`src/rtl/control_unit_if.sv`:
```
// Control-side bundle between control_unit and the RV64I datapath/memories.
// master = control unit, slave = datapath and memory side.
interface control_unit_if #(
    parameter int BYTE_NUM = 8
);
    logic [6:0]          opcode;
    logic [2:0]          funct3;
    logic [6:0]          funct7;
    logic                zero;
    logic                negative;
    logic                carry_out;
    logic                overflow;
    logic                instruction_mem_ack;
    logic                data_mem_ack;

    logic                instruction_mem_enable;
    logic                data_mem_read_enable;
    logic                data_mem_write_enable;
    logic [BYTE_NUM-1:0] data_mem_byte_enable;
    logic                alua_src;
    logic                alub_src;
    logic                aluy_src;
    logic [2:0]          alu_src;
    logic                carry_in;
    logic                arithmetic;
    logic                alupc_src;
    logic                pc_src;
    logic                pc_enable;
    logic [2:0]          read_data_src;
    logic [1:0]          write_register_src;
    logic                write_register_enable;
    logic                halted;

    modport master (
        input  opcode, funct3, funct7, zero, negative, carry_out, overflow,
               instruction_mem_ack, data_mem_ack,
        output instruction_mem_enable, data_mem_read_enable, data_mem_write_enable,
               data_mem_byte_enable, alua_src, alub_src, aluy_src, alu_src, carry_in,
               arithmetic, alupc_src, pc_src, pc_enable, read_data_src,
               write_register_src, write_register_enable, halted
    );

    modport slave (
        output opcode, funct3, funct7, zero, negative, carry_out, overflow,
               instruction_mem_ack, data_mem_ack,
        input  instruction_mem_enable, data_mem_read_enable, data_mem_write_enable,
               data_mem_byte_enable, alua_src, alub_src, aluy_src, alu_src, carry_in,
               arithmetic, alupc_src, pc_src, pc_enable, read_data_src,
               write_register_src, write_register_enable, halted
    );
endinterface

```
`src/rtl/control_unit.sv`:
```
// Multicycle RV64I control FSM: fetch/decode/execute sequencing, memory handshakes, branch resolution.
// Define CONTROL_UNIT_HALT_EN to stop on SYSTEM/undecoded opcodes; otherwise they retire as NOPs.
module control_unit #(
    parameter int BYTE_NUM = 8
) (
    input logic            clock,
    input logic            reset,
    control_unit_if.master bus
);
    localparam logic [6:0] OPC_LOAD   = 7'b0000011;
    localparam logic [6:0] OPC_IMM    = 7'b0010011;
    localparam logic [6:0] OPC_AUIPC  = 7'b0010111;
    localparam logic [6:0] OPC_IMM_32 = 7'b0011011;
    localparam logic [6:0] OPC_STORE  = 7'b0100011;
    localparam logic [6:0] OPC_OP     = 7'b0110011;
    localparam logic [6:0] OPC_LUI    = 7'b0110111;
    localparam logic [6:0] OPC_OP_32  = 7'b0111011;
    localparam logic [6:0] OPC_BRANCH = 7'b1100011;
    localparam logic [6:0] OPC_JALR   = 7'b1100111;
    localparam logic [6:0] OPC_JAL    = 7'b1101111;

`ifdef CONTROL_UNIT_HALT_EN
    localparam bit HaltEn = 1'b1;
`else
    localparam bit HaltEn = 1'b0;
`endif

    typedef enum logic [2:0] {
        S_FETCH, S_DECODE, S_ALU_WB, S_LOAD, S_STORE, S_BRANCH, S_JUMP, S_HALT
    } state_e;

    state_e state_q, state_d;
    logic   imem_req_q, imem_req_d;
    logic   rd_req_q, rd_req_d;
    logic   wr_req_q, wr_req_d;
    logic   imem_ack, dmem_ack;
    logic   is_reg_op, is_imm_op, is_w_op, known_op, taken;
    int     store_lanes;
    logic   unused_funct7;

    // Acks count only while the matching request is actually on the bus.
    assign imem_ack    = imem_req_q & bus.instruction_mem_ack;
    assign dmem_ack    = (rd_req_q | wr_req_q) & bus.data_mem_ack;

    assign is_reg_op   = (bus.opcode == OPC_OP) || (bus.opcode == OPC_OP_32);
    assign is_imm_op   = (bus.opcode == OPC_IMM) || (bus.opcode == OPC_IMM_32);
    assign is_w_op     = (bus.opcode == OPC_OP_32) || (bus.opcode == OPC_IMM_32);
    assign known_op    = bus.opcode inside {OPC_LOAD, OPC_IMM, OPC_AUIPC, OPC_IMM_32, OPC_STORE,
                                            OPC_OP, OPC_LUI, OPC_OP_32, OPC_BRANCH, OPC_JALR,
                                            OPC_JAL};
    assign store_lanes = 1 << bus.funct3[1:0];
    assign unused_funct7 = ^{bus.funct7[6], bus.funct7[4:0]};

    always_ff @(posedge clock or negedge reset) begin
        if (!reset) begin
            state_q    <= S_FETCH;
            imem_req_q <= 1'b0;
            rd_req_q   <= 1'b0;
            wr_req_q   <= 1'b0;
        end else begin
            // NOTE: non-blocking assignments so every register updates from pre-edge values.
            state_q    <= state_d;
            imem_req_q <= imem_req_d;
            rd_req_q   <= rd_req_d;
            wr_req_q   <= wr_req_d;
        end
    end

    always_comb begin
        state_d = state_q;
        case (state_q)
            S_FETCH:  if (imem_ack) state_d = S_DECODE;
            S_DECODE: begin
                if (!known_op) begin
                    state_d = HaltEn ? S_HALT : S_FETCH;
                end else begin
                    case (bus.opcode)
                        OPC_LOAD:          state_d = S_LOAD;
                        OPC_STORE:         state_d = S_STORE;
                        OPC_BRANCH:        state_d = S_BRANCH;
                        OPC_JAL, OPC_JALR: state_d = S_JUMP;
                        default:           state_d = S_ALU_WB;
                    endcase
                end
            end
            S_LOAD, S_STORE: if (dmem_ack) state_d = S_FETCH;
            S_HALT:   state_d = HaltEn ? S_HALT : S_FETCH;
            default:  state_d = S_FETCH;
        endcase
    end

    // Requests are registered from the next state so reset leaves every enable low.
    assign imem_req_d = (state_d == S_FETCH);
    assign rd_req_d   = (state_d == S_LOAD);
    assign wr_req_d   = (state_d == S_STORE);

    assign bus.instruction_mem_enable = imem_req_q;
    assign bus.data_mem_read_enable   = rd_req_q;
    assign bus.data_mem_write_enable  = wr_req_q;
    assign bus.halted                 = HaltEn && (state_q == S_HALT);

    always_comb begin
        case (bus.funct3)
            3'b000:  taken = bus.zero;
            3'b001:  taken = ~bus.zero;
            3'b100:  taken = bus.negative ^ bus.overflow;
            3'b101:  taken = ~(bus.negative ^ bus.overflow);
            3'b110:  taken = ~bus.carry_out;
            3'b111:  taken = bus.carry_out;
            default: taken = 1'b0;
        endcase
    end

    always_comb begin
        // NOTE: every output is defaulted first so no path through the case infers a latch.
        bus.data_mem_byte_enable  = '0;
        bus.alua_src              = 1'b0;
        bus.alub_src              = 1'b0;
        bus.aluy_src              = 1'b0;
        bus.alu_src               = 3'b000;
        bus.carry_in              = 1'b0;
        bus.arithmetic            = 1'b0;
        bus.alupc_src             = 1'b0;
        bus.pc_src                = 1'b0;
        bus.pc_enable             = 1'b0;
        bus.read_data_src         = 3'b000;
        bus.write_register_src    = 2'b00;
        bus.write_register_enable = 1'b0;

        case (state_q)
            S_DECODE: bus.pc_enable = !HaltEn && !known_op;
            S_ALU_WB: begin
                // LUI/AUIPC carry junk in funct3; force a plain add.
                if (is_reg_op || is_imm_op) bus.alu_src = bus.funct3;
                bus.alua_src   = (bus.opcode == OPC_AUIPC);
                bus.alub_src   = is_reg_op;
                bus.aluy_src   = is_w_op;
                bus.arithmetic = (is_reg_op || (is_imm_op && bus.funct3 == 3'b101)) && bus.funct7[5];
                bus.carry_in   = (is_reg_op && bus.funct3 == 3'b000 && bus.funct7[5]) ||
                                 ((is_reg_op || is_imm_op) && bus.funct3[2:1] == 2'b01);
                bus.write_register_src    = 2'b10;
                bus.write_register_enable = 1'b1;
                bus.pc_enable             = 1'b1;
            end
            S_LOAD: begin
                bus.read_data_src         = {~bus.funct3[2], bus.funct3[1:0]};
                bus.write_register_enable = dmem_ack;
                bus.pc_enable             = dmem_ack;
            end
            S_STORE: begin
                for (int i = 0; i < BYTE_NUM; i++) bus.data_mem_byte_enable[i] = (i < store_lanes);
                bus.pc_enable = dmem_ack;
            end
            S_BRANCH: begin
                bus.alub_src   = 1'b1;
                bus.arithmetic = 1'b1;
                bus.carry_in   = 1'b1;
                bus.pc_src     = taken;
                bus.pc_enable  = 1'b1;
            end
            S_JUMP: begin
                bus.alupc_src             = (bus.opcode == OPC_JALR);
                bus.write_register_src    = 2'b01;
                bus.write_register_enable = 1'b1;
                bus.pc_src                = 1'b1;
                bus.pc_enable             = 1'b1;
            end
            default: ;
        endcase
    end
endmodule
```
`src/flat_wrapper.sv`:
```
// flat-port wrapper written by rule: the top's interface ports become plain ports
module control_unit_flat 
#(
    parameter int BYTE_NUM = 8
)
  (clock, reset, bus_opcode, bus_funct3, bus_funct7, bus_zero, bus_negative, bus_carry_out, bus_overflow, bus_instruction_mem_ack, bus_data_mem_ack, bus_instruction_mem_enable, bus_data_mem_read_enable, bus_data_mem_write_enable, bus_data_mem_byte_enable, bus_alua_src, bus_alub_src, bus_aluy_src, bus_alu_src, bus_carry_in, bus_arithmetic, bus_alupc_src, bus_pc_src, bus_pc_enable, bus_read_data_src, bus_write_register_src, bus_write_register_enable, bus_halted);
  control_unit_if #(.BYTE_NUM(BYTE_NUM)) bus_i ();
  input logic clock;
  input logic reset;
  input wire logic [$bits(bus_i.opcode)-1:0] bus_opcode;
  input wire logic [$bits(bus_i.funct3)-1:0] bus_funct3;
  input wire logic [$bits(bus_i.funct7)-1:0] bus_funct7;
  input wire logic [$bits(bus_i.zero)-1:0] bus_zero;
  input wire logic [$bits(bus_i.negative)-1:0] bus_negative;
  input wire logic [$bits(bus_i.carry_out)-1:0] bus_carry_out;
  input wire logic [$bits(bus_i.overflow)-1:0] bus_overflow;
  input wire logic [$bits(bus_i.instruction_mem_ack)-1:0] bus_instruction_mem_ack;
  input wire logic [$bits(bus_i.data_mem_ack)-1:0] bus_data_mem_ack;
  output wire logic [$bits(bus_i.instruction_mem_enable)-1:0] bus_instruction_mem_enable;
  output wire logic [$bits(bus_i.data_mem_read_enable)-1:0] bus_data_mem_read_enable;
  output wire logic [$bits(bus_i.data_mem_write_enable)-1:0] bus_data_mem_write_enable;
  output wire logic [$bits(bus_i.data_mem_byte_enable)-1:0] bus_data_mem_byte_enable;
  output wire logic [$bits(bus_i.alua_src)-1:0] bus_alua_src;
  output wire logic [$bits(bus_i.alub_src)-1:0] bus_alub_src;
  output wire logic [$bits(bus_i.aluy_src)-1:0] bus_aluy_src;
  output wire logic [$bits(bus_i.alu_src)-1:0] bus_alu_src;
  output wire logic [$bits(bus_i.carry_in)-1:0] bus_carry_in;
  output wire logic [$bits(bus_i.arithmetic)-1:0] bus_arithmetic;
  output wire logic [$bits(bus_i.alupc_src)-1:0] bus_alupc_src;
  output wire logic [$bits(bus_i.pc_src)-1:0] bus_pc_src;
  output wire logic [$bits(bus_i.pc_enable)-1:0] bus_pc_enable;
  output wire logic [$bits(bus_i.read_data_src)-1:0] bus_read_data_src;
  output wire logic [$bits(bus_i.write_register_src)-1:0] bus_write_register_src;
  output wire logic [$bits(bus_i.write_register_enable)-1:0] bus_write_register_enable;
  output wire logic [$bits(bus_i.halted)-1:0] bus_halted;
  assign bus_i.opcode = bus_opcode;
  assign bus_i.funct3 = bus_funct3;
  assign bus_i.funct7 = bus_funct7;
  assign bus_i.zero = bus_zero;
  assign bus_i.negative = bus_negative;
  assign bus_i.carry_out = bus_carry_out;
  assign bus_i.overflow = bus_overflow;
  assign bus_i.instruction_mem_ack = bus_instruction_mem_ack;
  assign bus_i.data_mem_ack = bus_data_mem_ack;
  assign bus_instruction_mem_enable = bus_i.instruction_mem_enable;
  assign bus_data_mem_read_enable = bus_i.data_mem_read_enable;
  assign bus_data_mem_write_enable = bus_i.data_mem_write_enable;
  assign bus_data_mem_byte_enable = bus_i.data_mem_byte_enable;
  assign bus_alua_src = bus_i.alua_src;
  assign bus_alub_src = bus_i.alub_src;
  assign bus_aluy_src = bus_i.aluy_src;
  assign bus_alu_src = bus_i.alu_src;
  assign bus_carry_in = bus_i.carry_in;
  assign bus_arithmetic = bus_i.arithmetic;
  assign bus_alupc_src = bus_i.alupc_src;
  assign bus_pc_src = bus_i.pc_src;
  assign bus_pc_enable = bus_i.pc_enable;
  assign bus_read_data_src = bus_i.read_data_src;
  assign bus_write_register_src = bus_i.write_register_src;
  assign bus_write_register_enable = bus_i.write_register_enable;
  assign bus_halted = bus_i.halted;
  control_unit #(.BYTE_NUM(BYTE_NUM)) u_core (.clock(clock), .reset(reset), .bus(bus_i));
endmodule
```
`config.mk`:
```
export PLATFORM = asap7
export DESIGN_NAME = control_unit_flat
export DESIGN_NICKNAME = d
export VERILOG_FILES = /design/src/rtl/control_unit_if.sv /design/src/rtl/control_unit.sv /design/src/flat_wrapper.sv
export SDC_FILE = /design/constraint.sdc
export NUM_CORES = 1
export LEC_CHECK = 0
export BUFFER_PORTS_ARGS = -buffer_cell BUFx2_ASAP7_75t_R
export CELL_PAD_IN_SITES_DETAIL_PLACEMENT = 1
export CELL_PAD_IN_SITES_GLOBAL_PLACEMENT = 1
export CORE_MARGIN = 1
export CORE_UTILIZATION = 27
export CORNER = BC
export DETAILED_ROUTE_END_ITERATION = 16
export PLACE_DENSITY_LB_ADDON = 0.1
export SLEW_MARGIN = 20
export SYNTH_ARGS = -nofsm -noshare
export SYNTH_HDL_FRONTEND = slang
export SYNTH_SLANG_ARGS = --single-unit
```
`constraint.sdc`:
```
# times in ps, capacitances in fF
create_clock -name clock -period 180 [get_ports clock]
set_input_delay 36 -clock clock [delete_from_list [all_inputs] [get_ports clock]]
set_output_delay 36 -clock clock [all_outputs]
set_load 5 [all_outputs]
```
Word-level counts from Yosys, hierarchy flattened:

Cells that the tools add are included.

* flip-flop bits (word level): 6

* $lt $le $gt $ge: 8
* eq/ne operators: 25
* shifts and indexed selects: 1
* multiplexer cells: 20
* bitwise operators: 8
* reductions and logical operators: 20

Operator list (number)
* $lt 4x32->1 const A: 4
* $lt 3x32->1 const A: 2
* $lt 1x32->1 const A: 1
* $lt 2x32->1 const A: 1
* $shl 1x2->32 const A: 1
* $eq 7x6->1 const B: 4
* $eq 3x3->1 const B: 8
* $eq 7x5->1 const B: 3
* $eq 7x7->1 const B: 3
* $mux 3: 6
* $pmux 3 s4: 1
* $reduce_bool 11->1: 1
* $pmux 1 s2: 5
* $eq 3x2->1 const B: 3
* $logic_not 3->1: 3
* $pmux 3 s3: 1
* $mux 8: 1
* $eq 7x2->1 const B: 1
* $eq 3x1->1 const B: 2
* $logic_or 1x1->1: 6
* $pmux 1 s6: 1
* $reduce_or 2->1: 3
* $logic_and 1x1->1: 5
* $not 1->1: 4
* 9 further kinds: 12

Logic depth before layout (Yosys ltp):

Gate-level depths: netlist of the first run.

* word-level depth: 6
* mapped depth: 6
* gate-level depth less buffers: 6

Worst setup path after synthesis of the first run:

OpenSTA, ideal clock, no wires.

* kind: reg-to-output
* start point: register u_core.state_q[2]
* end point: output port bus_data_mem_byte_enable[5]
* arrival time: 177.2 ps
* data required time: 144.0 ps
* setup slack: -33.2 ps
* cell stages (with the launch flop): 6
* buffers on the path: 2
* cell sequence: DFFASRHQNx1 -> INVx1 -> AND3x1 -> BUFx3 -> AND3x1 -> BUFx2

* word-level cells in the longest chain between the ends: 2

RTL lines
* from (decl): RTL line control_unit.sv:32 `state_e state_q, state_d;`
* from (signal assigned): RTL line control_unit.sv:62 `state_q <= state_d;`
* $eq 3x3->1: RTL line control_unit.sv:130 `case (state_q)`
* $mux 8: RTL line control_unit.sv:130
* to (decl): RTL line flat_wrapper.sv:22 `output wire logic [$bits(bus_i.data_mem_byte_enable)-1:0] bus_data_mem_byte_enable;`

No other way between the ends.

Worst setup path in the final report of the first run:

* start point: register u_core.state_q[0]
* end point: output port bus_arithmetic

* word-level cells in the longest chain between the ends: 2

RTL lines
* $eq 3x3->1 / $eq 3x2->1 (equally long branches): RTL line control_unit.sv:130
* $pmux 1 s2 (*): RTL line control_unit.sv:130
* to (decl): RTL line flat_wrapper.sv:28 `output wire logic [$bits(bus_i.arithmetic)-1:0] bus_arithmetic;`

Mark *: on every way between the ends. The rest lies on a longest branch, timed or not.

==> impl_metrics.xml, run 1 <==
<?xml version="1.0" encoding="UTF-8"?>
<metrics>
  <group name="status">
    <metric name="violated_checks" unit="">setup timing</metric>
    <metric name="status" unit="">complete, but fails checks</metric>
  </group>
  <group name="cts">
    <metric name="clkTransAtPathRegs" unit="ps">8</metric>
    <metric name="clock_latency" unit="ps">26</metric>
    <metric name="clock_tree.buffer_depth" unit="">2</metric>
    <metric name="cts_tree" unit="">done</metric>
    <metric name="cts.root.buffer_cell" unit="">BUFx2</metric>
    <metric name="clock_sink_count" unit="">6</metric>
    <metric name="cts_inserted_buffers" unit="">3</metric>
    <metric name="ctsHtreeMaxLevel" unit="">1</metric>
    <metric name="holdBufCountCts" unit="">0</metric>
  </group>
  <group name="sta">
    <metric name="clock-skew-final" unit="ps">0.942</metric>
    <metric name="rsz0062_at_grt" unit="">yes</metric>
    <metric name="achievable-frequency" unit="GHz">4.95</metric>
    <metric name="worstMarginPinSlew" unit="ps">41.9</metric>
    <metric name="finalHoldViolCount" unit="">0</metric>
    <metric name="timing.final.setup_violations" unit="">22</metric>
    <metric name="timing.max_slew.rel_slack" unit="%">86.9</metric>
    <metric name="worst_hold_slack" unit="ps">6.00</metric>
    <metric name="finalWorstSetupSlack" unit="ps">-21.8</metric>
    <metric name="min_period_over_period" unit="%">112</metric>
    <metric name="fin_crit" unit="ps">202</metric>
    <metric name="setup_tns" unit="ps">-363</metric>
    <metric name="final-max-slew-violation-count" unit="">0</metric>
  </group>
  <group name="min_path">
    <metric name="hold_class" unit="">input port to async pin</metric>
  </group>
  <group name="pwr">
    <metric name="worst_voltage_drop_across_the_vdd_grid" unit="mV">4.98</metric>
    <metric name="power_density" unit="mW/mm2">13600</metric>
    <metric name="p_total" unit="mW">0.270</metric>
    <metric name="leakage" unit="nW">15.6</metric>
  </group>
  <group name="yosys">
    <metric name="ys_warn_count" unit="">1</metric>
    <metric name="yosys_register_bits" unit="">6</metric>
    <metric name="synth-seq-area-share" unit="%">21.6</metric>
    <metric name="synthesis.area" unit="um2">10.5</metric>
    <metric name="syn_avg_cell_area" unit="um2">0.104</metric>
    <metric name="synth.distinct_cells" unit="">27</metric>
    <metric name="netlist_instances" unit="">101</metric>
  </group>
  <group name="final_layout">
    <metric name="most_common_cell_after_layout_fill_and_taps_aside" unit="">BUFx3</metric>
    <metric name="fillers" unit="">293</metric>
    <metric name="area_growth" unit="%">89.0</metric>
    <metric name="count_of_antenna_diodes_in_the_layout" unit="">0</metric>
    <metric name="layout_common_cells" unit="">32 x BUFx3, 25 x BUFx2, 17 x BUFx6f, 15 x INVx1</metric>
    <metric name="num-nets-final" unit="">200</metric>
    <metric name="drive_above_1_share" unit="%">65.3</metric>
  </group>
  <group name="die">
    <metric name="core_region_area" unit="um2">36.9</metric>
    <metric name="row_count" unit="">22</metric>
    <metric name="initial_utilization" unit="%">28.5</metric>
    <metric name="die_area" unit="um2">67.9</metric>
    <metric name="dieHeight" unit="um">8.24</metric>
    <metric name="ios" unit="">54</metric>
    <metric name="die-width" unit="um">8.24</metric>
  </group>
  <group name="grt">
    <metric name="global_route.usage.total" unit="%">5.91</metric>
    <metric name="grt_first_pass_wirelength" unit="um">516</metric>
    <metric name="grt_overflow" unit="">0</metric>
    <metric name="first_global_vias" unit="">1206</metric>
    <metric name="grt_max_degree" unit="">8</metric>
  </group>
  <group name="placement">
    <metric name="post-dp-hpwl" unit="um">268</metric>
    <metric name="buffer_ports.inserted" unit="">46</metric>
    <metric name="finalWeightedCongestion" unit="">0.501</metric>
  </group>
  <group name="setup_path">
    <metric name="kind_of_critical_path" unit="">flip-flop to output pin</metric>
    <metric name="startpoint_type" unit="">flip-flop</metric>
    <metric name="crit_path_capture_type" unit="">output pin</metric>
    <metric name="worst_ep_arrival_time" unit="ps">166</metric>
    <metric name="cp_data_required_time" unit="ps">144</metric>
    <metric name="worst-path-max-fanout" unit="">7</metric>
  </group>
  <group name="route">
    <metric name="final_antenna_net_count" unit="">0</metric>
    <metric name="total_via_count_after_detailed_routing" unit="">1135</metric>
    <metric name="postRouteWirelength" unit="um">314</metric>
    <metric name="route.detailed.vias_per_inst" unit="">5.23</metric>
    <metric name="detail_route.wl_per_cell" unit="um">1.45</metric>
    <metric name="first_pass_iters" unit="">2</metric>
    <metric name="detail_route.drc_violations" unit="">0</metric>
    <metric name="detailed_router_s_first_iteration_violation_count" unit="">12</metric>
  </group>
  <group name="job">
    <metric name="max_cap_violations" unit="">0</metric>
  </group>
</metrics>
## where the power goes
group	switching [mW]	leakage, nW	internal (mW)
sequential	0.00792	0.636	0.0481
combinational	0.0866	14.8	0.0897
clock	0.0160	0.130	0.0220
## state kept, by name (all words and copies together) (netlist names)
signal and flops:
u_core.bus.data_mem_write_enable 1, u_core.bus.data_mem_read_enable 1, u_core.state_q 3, u_core.bus.instruction_mem_enable 1
## layer usage
layer  part of all wire, %  vias to the layer above  wire, um  global-route usage (%)
M7                       0                        -         0                       0
M6                       0                        0         0                       0
M5                     7.3                        0        23                    2.77
M4                      10                       26        32                    2.70
M3                      46                       65       146                    12.0
M2                      36                      572       112                    11.4
M1                       -                      472         -                       -
## per-stage QoR
stage / area [um2] / std cells / utilization [%] / worst slack (ps)
floorplan: 11.6 / 106 / - / -8.93
global placement: 17.1 / 208 / 46.2 / -18.9
detailed placement: 17.1 / 208 / 46.2 / -21.1
CTS: 19.6 / 216 / 53.1 / -22.7
global route: 19.9 / 217 / 53.9 / -27.7
finish: 19.9 / 217 / 53.9 / -21.8
## synthesized netlist by cell type, drive strengths merged
master / instances / share of area (%)
XOR2: 1 / 1.5
NAND2: 5 / 4.2
AOI22: 1 / 1.4
TIELO: 1 / 0.42
XNOR2: 4 / 6.1
AND5: 3 / 3.3
OR3: 2 / 1.7
AND2: 10 / 8.3
AO21: 12 / 10
OR5: 1 / 1.1
DFFASRHQN: 6 / 22
OA21: 2 / 1.9
BUF: 8 / 5.8
AOI21: 3 / 3.3
TIEHI: 1 / 0.42
AND4: 2 / 2.1
AND3: 15 / 13
OAI21: 2 / 2.2
AO221: 1 / 1.4
INV: 19 / 8.3
OR4: 2 / 1.9
## cells by family after synthesis
logic type / count (synthesis) / share of synthesized area [%]
simple gates: 40 / 35.4
buf+inv: 27 / 14.1
compound gates: 21 / 20.4
flops: 6 / 21.6
xor+xnor: 5 / 7.63
other cells: 2 / 0.832
## final timing paths
path | to | slack [ps] | cells after the start | startpoint
worst max-delay path | bus_arithmetic | -22 | 4 | u_core.state_q[0]
worst min-delay path | u_core.bus.data_mem_read_enable | 6 | 1 | reset
worst max register to register | u_core.bus.data_mem_write_enable | 5 | 7 | u_core.state_q[1]
worst min register to register | u_core.state_q[2] | 74 | 5 | u_core.bus.data_mem_write_enable
max in group asynchronous | u_core.state_q[0] | 164 | 1 | reset
min in group clock | u_core.state_q[2] | 46 | 5 | bus_data_mem_ack
## area by class of cell
cell class / count / area [um2] / share of cell area (%)
tie cells: 7 / 0.306 / 1.54
clock buffers: 3 / 0.219 / 1.10
multi-input cells: 66 / 7.84 / 39.5
inverters: 19 / 0.948 / 4.77
well taps: 44 / 1.28 / 6.46
flip-flops and latches: 6 / 2.27 / 11.4
repair buffers: 72 / 7.00 / 35.2
## repair_timing
item,4_1_cts,5_1_grt
setup buffers,5,2
resized for setup,62,7
setup endpoints to repair,24,27
pin swaps,14,4
## critical path, stage by stage (launching register included)
cell	delay, ps
DFFASRHQNx1	55
AND3x4	31
AND3x4	19
AO21x2	19
BUFx6f	14
(Power assumes the default switching activity.)
==> run 2, diff against run 1 <==
--- a/config.mk
+++ b/config.mk
@@ -8,2 +8,3 @@
 export BUFFER_PORTS_ARGS = -buffer_cell BUFx2_ASAP7_75t_R
+export CAP_MARGIN = 20
 export CELL_PAD_IN_SITES_DETAIL_PLACEMENT = 1
@@ -19 +20,2 @@
 export SYNTH_SLANG_ARGS = --single-unit
+export TNS_END_PERCENT = 20
==> constraint.sdc (replaced) <==
# times in ps, capacitances in fF
create_clock -name clock -period 180 [get_ports clock]
set_input_delay 54 -clock clock [delete_from_list [all_inputs] [get_ports clock]]
set_output_delay 54 -clock clock [all_outputs]
set_load 5 [all_outputs]
==> impl_metrics.xml, run 2 (same netlist as run 1, synthesis figures left out) <==
<?xml version="1.0" encoding="UTF-8"?>
<metrics>
  <group name="final_layout">
    <metric name="registers.top_by_ff_count" unit="">u_core.state_q</metric>
    <metric name="fillers" unit="">301</metric>
    <metric name="num-nets-final" unit="">203</metric>
    <metric name="final-instance-count-excl-fill" unit="">220</metric>
    <metric name="largest_register_ffs" unit="">3</metric>
    <metric name="area_growth" unit="%">102</metric>
    <metric name="multi_input_area" unit="um2">8.08</metric>
    <metric name="count_of_antenna_diodes_in_the_layout" unit="">0</metric>
    <metric name="layout_common_cells" unit="">36 x BUFx3, 23 x BUFx6f, 16 x BUFx2, 13 x INVx1, 8 x AND3x4</metric>
    <metric name="sequential_cell_area" unit="um2">2.27</metric>
    <metric name="most_common_cell_after_layout_fill_and_taps_aside" unit="">BUFx3</metric>
    <metric name="drive_above_1_share" unit="%">67.6</metric>
  </group>
  <group name="route">
    <metric name="final_antenna_net_count" unit="">0</metric>
    <metric name="detailed_router_s_first_iteration_violation_count" unit="">22</metric>
    <metric name="route.detailed.vias_per_inst" unit="">5.34</metric>
    <metric name="total_via_count_after_detailed_routing" unit="">1175</metric>
    <metric name="detail_route.drc_violations" unit="">0</metric>
    <metric name="first_pass_iters" unit="">3</metric>
    <metric name="detail_route.wl_per_cell" unit="um">1.52</metric>
    <metric name="postRouteWirelength" unit="um">335</metric>
  </group>
  <group name="job">
    <metric name="max_cap_violations" unit="">0</metric>
  </group>
  <group name="placement">
    <metric name="post-dp-hpwl" unit="um">282</metric>
    <metric name="buffer_ports.inserted" unit="">46</metric>
    <metric name="finalWeightedCongestion" unit="">0.486</metric>
    <metric name="placedCellCount" unit="">215</metric>
  </group>
  <group name="sta">
    <metric name="worst_hold_slack" unit="ps">24.2</metric>
    <metric name="fin_crit" unit="ps">228</metric>
    <metric name="worstMarginPinSlew" unit="ps">30.7</metric>
    <metric name="clock-skew-final" unit="ps">0.960</metric>
    <metric name="final-max-slew-violation-count" unit="">0</metric>
    <metric name="finalHoldViolCount" unit="">0</metric>
    <metric name="finalWorstSetupSlack" unit="ps">-48.1</metric>
    <metric name="achievable-frequency" unit="GHz">4.38</metric>
    <metric name="rsz0062_at_grt" unit="">yes</metric>
    <metric name="timing.max_slew.rel_slack" unit="%">90.4</metric>
    <metric name="timing.final.setup_violations" unit="">25</metric>
    <metric name="min_period_over_period" unit="%">127</metric>
  </group>
  <group name="die">
    <metric name="die_area" unit="um2">67.9</metric>
    <metric name="ios" unit="">54</metric>
    <metric name="core_region_area" unit="um2">36.9</metric>
    <metric name="row_count" unit="">22</metric>
    <metric name="die-width" unit="um">8.24</metric>
    <metric name="initial_utilization" unit="%">28.5</metric>
    <metric name="dieHeight" unit="um">8.24</metric>
  </group>
  <group name="setup_path">
    <metric name="kind_of_critical_path" unit="">input port to output pin</metric>
    <metric name="cp_data_required_time" unit="ps">126</metric>
    <metric name="worst_ep_arrival_time" unit="ps">174</metric>
    <metric name="worst-path-max-fanout" unit="">3</metric>
    <metric name="startpoint_type" unit="">input port</metric>
    <metric name="crit_path_capture_type" unit="">output pin</metric>
  </group>
  <group name="grt">
    <metric name="grt_first_pass_wirelength" unit="um">544</metric>
    <metric name="grt_overflow" unit="">0</metric>
    <metric name="first_global_vias" unit="">1244</metric>
    <metric name="grt_max_degree" unit="">8</metric>
    <metric name="global_route.usage.total" unit="%">6.27</metric>
  </group>
  <group name="min_path">
    <metric name="hold_class" unit="">input port to async pin</metric>
  </group>
  <group name="pwr">
    <metric name="worst_voltage_drop_across_the_vdd_grid" unit="mV">3.29</metric>
    <metric name="leakage" unit="nW">17.0</metric>
    <metric name="power_density" unit="mW/mm2">13300</metric>
  </group>
  <group name="cts">
    <metric name="clock_tree.buffer_depth" unit="">2</metric>
    <metric name="cts.root.buffer_cell" unit="">BUFx2</metric>
    <metric name="holdBufCountCts" unit="">0</metric>
    <metric name="cts_tree" unit="">done</metric>
    <metric name="clock_latency" unit="ps">26</metric>
    <metric name="clock_sink_count" unit="">6</metric>
    <metric name="ctsHtreeMaxLevel" unit="">1</metric>
    <metric name="cts_inserted_buffers" unit="">3</metric>
    <metric name="clkTransAtPathRegs" unit="ps">8</metric>
  </group>
  <group name="status">
    <metric name="violated_checks" unit="">setup timing</metric>
    <metric name="status" unit="">complete, but fails checks</metric>
  </group>
</metrics>
[run 2: final timing paths]
path	startpoint	endpoint	cells after the start	slack, ps
max	bus_opcode[1]	bus_pc_enable	7	-48
min	reset	u_core.bus.data_mem_read_enable	1	24
max reg2reg	u_core.state_q[0]	u_core.bus.data_mem_write_enable	7	4
min reg2reg	u_core.bus.data_mem_write_enable	u_core.state_q[2]	5	74
max in group asynchronous	reset	u_core.state_q[2]	1	145
min in group clock	bus_data_mem_ack	u_core.state_q[2]	5	64
[run 2: power breakdown]
group / internal (mW) / total, mW / switching (mW)
logic: 0.0990 / 0.189 / 0.0904
clock network: 0.0220 / 0.0382 / 0.0162
registers: 0.0481 / 0.0538 / 0.00568
total: 0.169 / 0.281 / 0.112
[run 2: area by class of cell]
type | instances | share of cell area, %
Tap cell | 44 | 6.05
Clock buffer | 3 | 1.03
Multi-Input combinational cell | 66 | 38.1
Timing Repair Buffer | 75 | 38.2
Tie cell | 7 | 1.44
Sequential cell | 6 | 10.7
Inverter | 19 | 4.47
[run 2: stage by stage]
step                TNS [ps]  instance area (um2)  util [%]  worst slack (ps)  power (mW)
finish                  -708                 21.2      57.5             -48.1       0.281
global route            -828                 21.2      57.5             -51.8       0.292
global placement        -641                 17.5      47.4             -55.3       0.213
CTS                     -687                 20.7      56.1             -48.7       0.281
floorplan               -386                 11.4         -             -28.0       0.162
detailed placement      -666                 17.5      47.4             -56.5       0.214
[run 2: critical path, cell delays in order]
cell and delay, ps:
BUFx3 12, NAND2x1 6, OR4x1 29, AO21x1 17
AO21x1 15, AO221x2 26, BUFx6f 15
[run 2: timing repair]
action / in CTS / in global routing
setup buffers: 0 / 2
setup endpoints to repair: 25 / 27
endpoints found under the hold margin: 0 / 0
gates resized for setup: 96 / 6
pin swaps: 20 / 8
[run 2: metal layers]
layer | GRT usage (%) | wire [um] | vias to the layer above
M1 | - | - | 478
M2 | 11.7 | 121 | 608
M3 | 13.9 | 171 | 57
M4 | 1.78 | 20 | 32
M5 | 2.96 | 21 | 0
M6 | 0 | 0 | 0
M7 | 0 | 0 | -
==> run 3, diff against run 2 <==
--- a/constraint.sdc
+++ b/constraint.sdc
@@ -4,2 +4,2 @@
 set_output_delay 54 -clock clock [all_outputs]
-set_load 5 [all_outputs]
+set_load 2 [all_outputs]
==> impl_metrics.xml, run 3 (same netlist as run 1, synthesis figures left out) <==
<?xml version="1.0" encoding="UTF-8"?>
<metrics>
  <group name="status">
    <metric name="status" unit="">complete, but fails checks</metric>
    <metric name="violated_checks" unit="">setup timing</metric>
  </group>
  <group name="sta">
    <metric name="final-max-slew-violation-count" unit="">0</metric>
    <metric name="worstMarginPinSlew" unit="ps">35.6</metric>
    <metric name="worst_hold_slack" unit="ps">23.2</metric>
    <metric name="timing.final.setup_violations" unit="">25</metric>
    <metric name="timing.max_slew.rel_slack" unit="%">88.9</metric>
    <metric name="fin_crit" unit="ps">224</metric>
    <metric name="setup_tns" unit="ps">-746</metric>
    <metric name="finalHoldViolCount" unit="">0</metric>
    <metric name="rsz0062_at_grt" unit="">yes</metric>
    <metric name="finalWorstSetupSlack" unit="ps">-44.5</metric>
    <metric name="clock-skew-final" unit="ps">1.16</metric>
    <metric name="min_period_over_period" unit="%">125</metric>
    <metric name="achievable-frequency" unit="GHz">4.45</metric>
  </group>
  <group name="setup_path">
    <metric name="worst-path-stages" unit="">7</metric>
    <metric name="critical_path.cell_chain" unit="">BUFx6f &gt; AND3x1 &gt; AND4x2 &gt; AOI21x1 &gt; AO21x1 &gt; AO221x1 &gt; BUFx3</metric>
    <metric name="cp_data_required_time" unit="ps">126</metric>
    <metric name="r2r_start" unit="">u_core.state_q[0]</metric>
    <metric name="path_delay_family" unit="">compound AO/OA/AOI/OAI gates</metric>
    <metric name="worst-path-max-fanout" unit="">2</metric>
    <metric name="r2r_setup_slack" unit="ps">6</metric>
    <metric name="worst-r2r-cell-count" unit="">7</metric>
    <metric name="crit_path_capture_type" unit="">output pin</metric>
    <metric name="timing.rr.end" unit="">u_core.bus.data_mem_write_enable</metric>
    <metric name="kind_of_critical_path" unit="">input port to output pin</metric>
    <metric name="cpPeakStageDelay" unit="ps">26</metric>
    <metric name="cell_with_the_largest_stage_delay_on_the_worst_path" unit="">AND4x2</metric>
    <metric name="worst_ep_arrival_time" unit="ps">171</metric>
    <metric name="crit_path_buffers_inverters" unit="">2</metric>
    <metric name="startpoint_type" unit="">input port</metric>
  </group>
  <group name="route">
    <metric name="detail_route.drc_violations" unit="">0</metric>
    <metric name="detail_route.wl_per_cell" unit="um">1.44</metric>
    <metric name="wl_m4" unit="um">27</metric>
    <metric name="detailed_router_s_first_iteration_violation_count" unit="">4</metric>
    <metric name="final_antenna_net_count" unit="">0</metric>
    <metric name="drt-m2-wl" unit="um">124</metric>
    <metric name="m3RoutedLength" unit="um">147</metric>
    <metric name="first_pass_iters" unit="">2</metric>
    <metric name="route.detailed.vias_per_inst" unit="">5.26</metric>
    <metric name="postRouteWirelength" unit="um">316</metric>
    <metric name="total_via_count_after_detailed_routing" unit="">1153</metric>
  </group>
  <group name="die">
    <metric name="die_area" unit="um2">67.9</metric>
    <metric name="dieHeight" unit="um">8.24</metric>
    <metric name="row_count" unit="">22</metric>
    <metric name="ios" unit="">54</metric>
    <metric name="initial_utilization" unit="%">28.5</metric>
    <metric name="core_region_area" unit="um2">36.9</metric>
    <metric name="die-width" unit="um">8.24</metric>
  </group>
  <group name="pwr">
    <metric name="p_clk_share" unit="%">15.4</metric>
    <metric name="sequentialPowerShare" unit="%">20.8</metric>
    <metric name="leakage" unit="nW">13.7</metric>
    <metric name="power_density" unit="mW/mm2">13400</metric>
    <metric name="internal-power" unit="mW">0.159</metric>
    <metric name="worst_voltage_drop_across_the_vdd_grid" unit="mV">4.79</metric>
    <metric name="p_switching" unit="mW">0.0931</metric>
    <metric name="sw_frac_of_total" unit="%">36.9</metric>
    <metric name="combPwrFrac" unit="%">63.8</metric>
  </group>
  <group name="cts">
    <metric name="ctsHtreeMaxLevel" unit="">1</metric>
    <metric name="clock_latency" unit="ps">26</metric>
    <metric name="clkTransAtPathRegs" unit="ps">9</metric>
    <metric name="cts.root.buffer_cell" unit="">BUFx2</metric>
    <metric name="clock_sink_count" unit="">6</metric>
    <metric name="clock_tree.buffer_depth" unit="">2</metric>
    <metric name="cts_inserted_buffers" unit="">3</metric>
    <metric name="cts_tree" unit="">done</metric>
  </group>
  <group name="final_layout">
    <metric name="registers.top_by_ff_count" unit="">u_core.state_q</metric>
    <metric name="final-instance-count-excl-fill" unit="">219</metric>
    <metric name="fillers" unit="">309</metric>
    <metric name="count_of_antenna_diodes_in_the_layout" unit="">0</metric>
    <metric name="final_core_util" unit="%">51.1</metric>
    <metric name="most_common_cell_after_layout_fill_and_taps_aside" unit="">BUFx3</metric>
    <metric name="drive_above_1_share" unit="%">61.1</metric>
    <metric name="largest_register_ffs" unit="">3</metric>
    <metric name="area_growth" unit="%">79.3</metric>
    <metric name="num-nets-final" unit="">202</metric>
    <metric name="layout_common_cells" unit="">44 x BUFx3, 25 x BUFx2, 15 x INVx1, 11 x AO21x1, 10 x AND2x2</metric>
    <metric name="multi_input_area" unit="um2">7.14</metric>
    <metric name="sequential_cell_area" unit="um2">2.27</metric>
  </group>
  <group name="grt">
    <metric name="grt_first_pass_wirelength" unit="um">518</metric>
    <metric name="global_route.usage.total" unit="%">5.86</metric>
    <metric name="first_global_vias" unit="">1211</metric>
    <metric name="grt_overflow" unit="">0</metric>
    <metric name="grt_max_degree" unit="">8</metric>
  </group>
  <group name="job">
    <metric name="max_cap_violations" unit="">0</metric>
  </group>
  <group name="placement">
    <metric name="post-dp-hpwl" unit="um">283</metric>
    <metric name="placedCellCount" unit="">215</metric>
    <metric name="buffer_ports.inserted" unit="">46</metric>
    <metric name="finalWeightedCongestion" unit="">0.500</metric>
  </group>
  <group name="min_path">
    <metric name="hold_class" unit="">input port to async pin</metric>
  </group>
</metrics>
-- run 3: area by class of cell --
cell class                      count  area share (%)
Multi-Input combinational cell     66            37.9
Timing Repair Buffer               74            35.6
Sequential cell                     6            12.1
Tap cell                           44            6.81
Inverter                           19            4.87
Tie cell                            7            1.62
Clock buffer                        3            1.16
-- run 3: worst max-delay path by stage --
| stage | start | endpoint | slack, ps |
|---|---|---|---|
| after detailed placement | bus_opcode[6] | bus_pc_enable | -50 |
| after CTS | bus_opcode[5] | bus_pc_enable | -44 |
| after floorplan | bus_funct3[0] | bus_pc_src | -22 |
| after global placement | bus_opcode[6] | bus_pc_enable | -49 |
| after global routing | bus_opcode[2] | bus_pc_enable | -47 |
| final | bus_opcode[5] | bus_pc_enable | -44 |
-- run 3: metrics by stage --
stage / worst slack (ps) / total power, mW / area, um2
global placement: -48.8 / 0.195 / 17.3
detailed placement: -50.0 / 0.197 / 17.3
CTS: -43.7 / 0.248 / 18.3
floorplan: -22.5 / 0.145 / 11.2
global route: -46.6 / 0.263 / 18.9
finish: -44.5 / 0.252 / 18.9
-- run 3: repair_timing --
item | in CTS | in global routing
pin swaps | 6 | 5
hold buffers | 0 | 0
endpoints found under the setup margin | 25 | 27
resized for setup | 33 | 12
setup buffers | 0 | 1
-- run 3: metal layers --
layer	GRT usage, %	vias up	part of all wire (%)
M1	-	476	-
M2	12.3	597	39
M3	11.7	57	47
M4	2.58	23	8.5
M5	1.93	0	5.1
M6	0	0	0
M7	0	-	0
-- run 3: power by group through the flow --
stage	sequential, mW	combinational, mW	clock, mW
floorplan	0.0530	0.0924	0
global placement	0.0531	0.142	0
detailed placement	0.0533	0.143	0
CTS	0.0527	0.156	0.0393
global route	0.0528	0.169	0.0412
finish	0.0526	0.161	0.0388
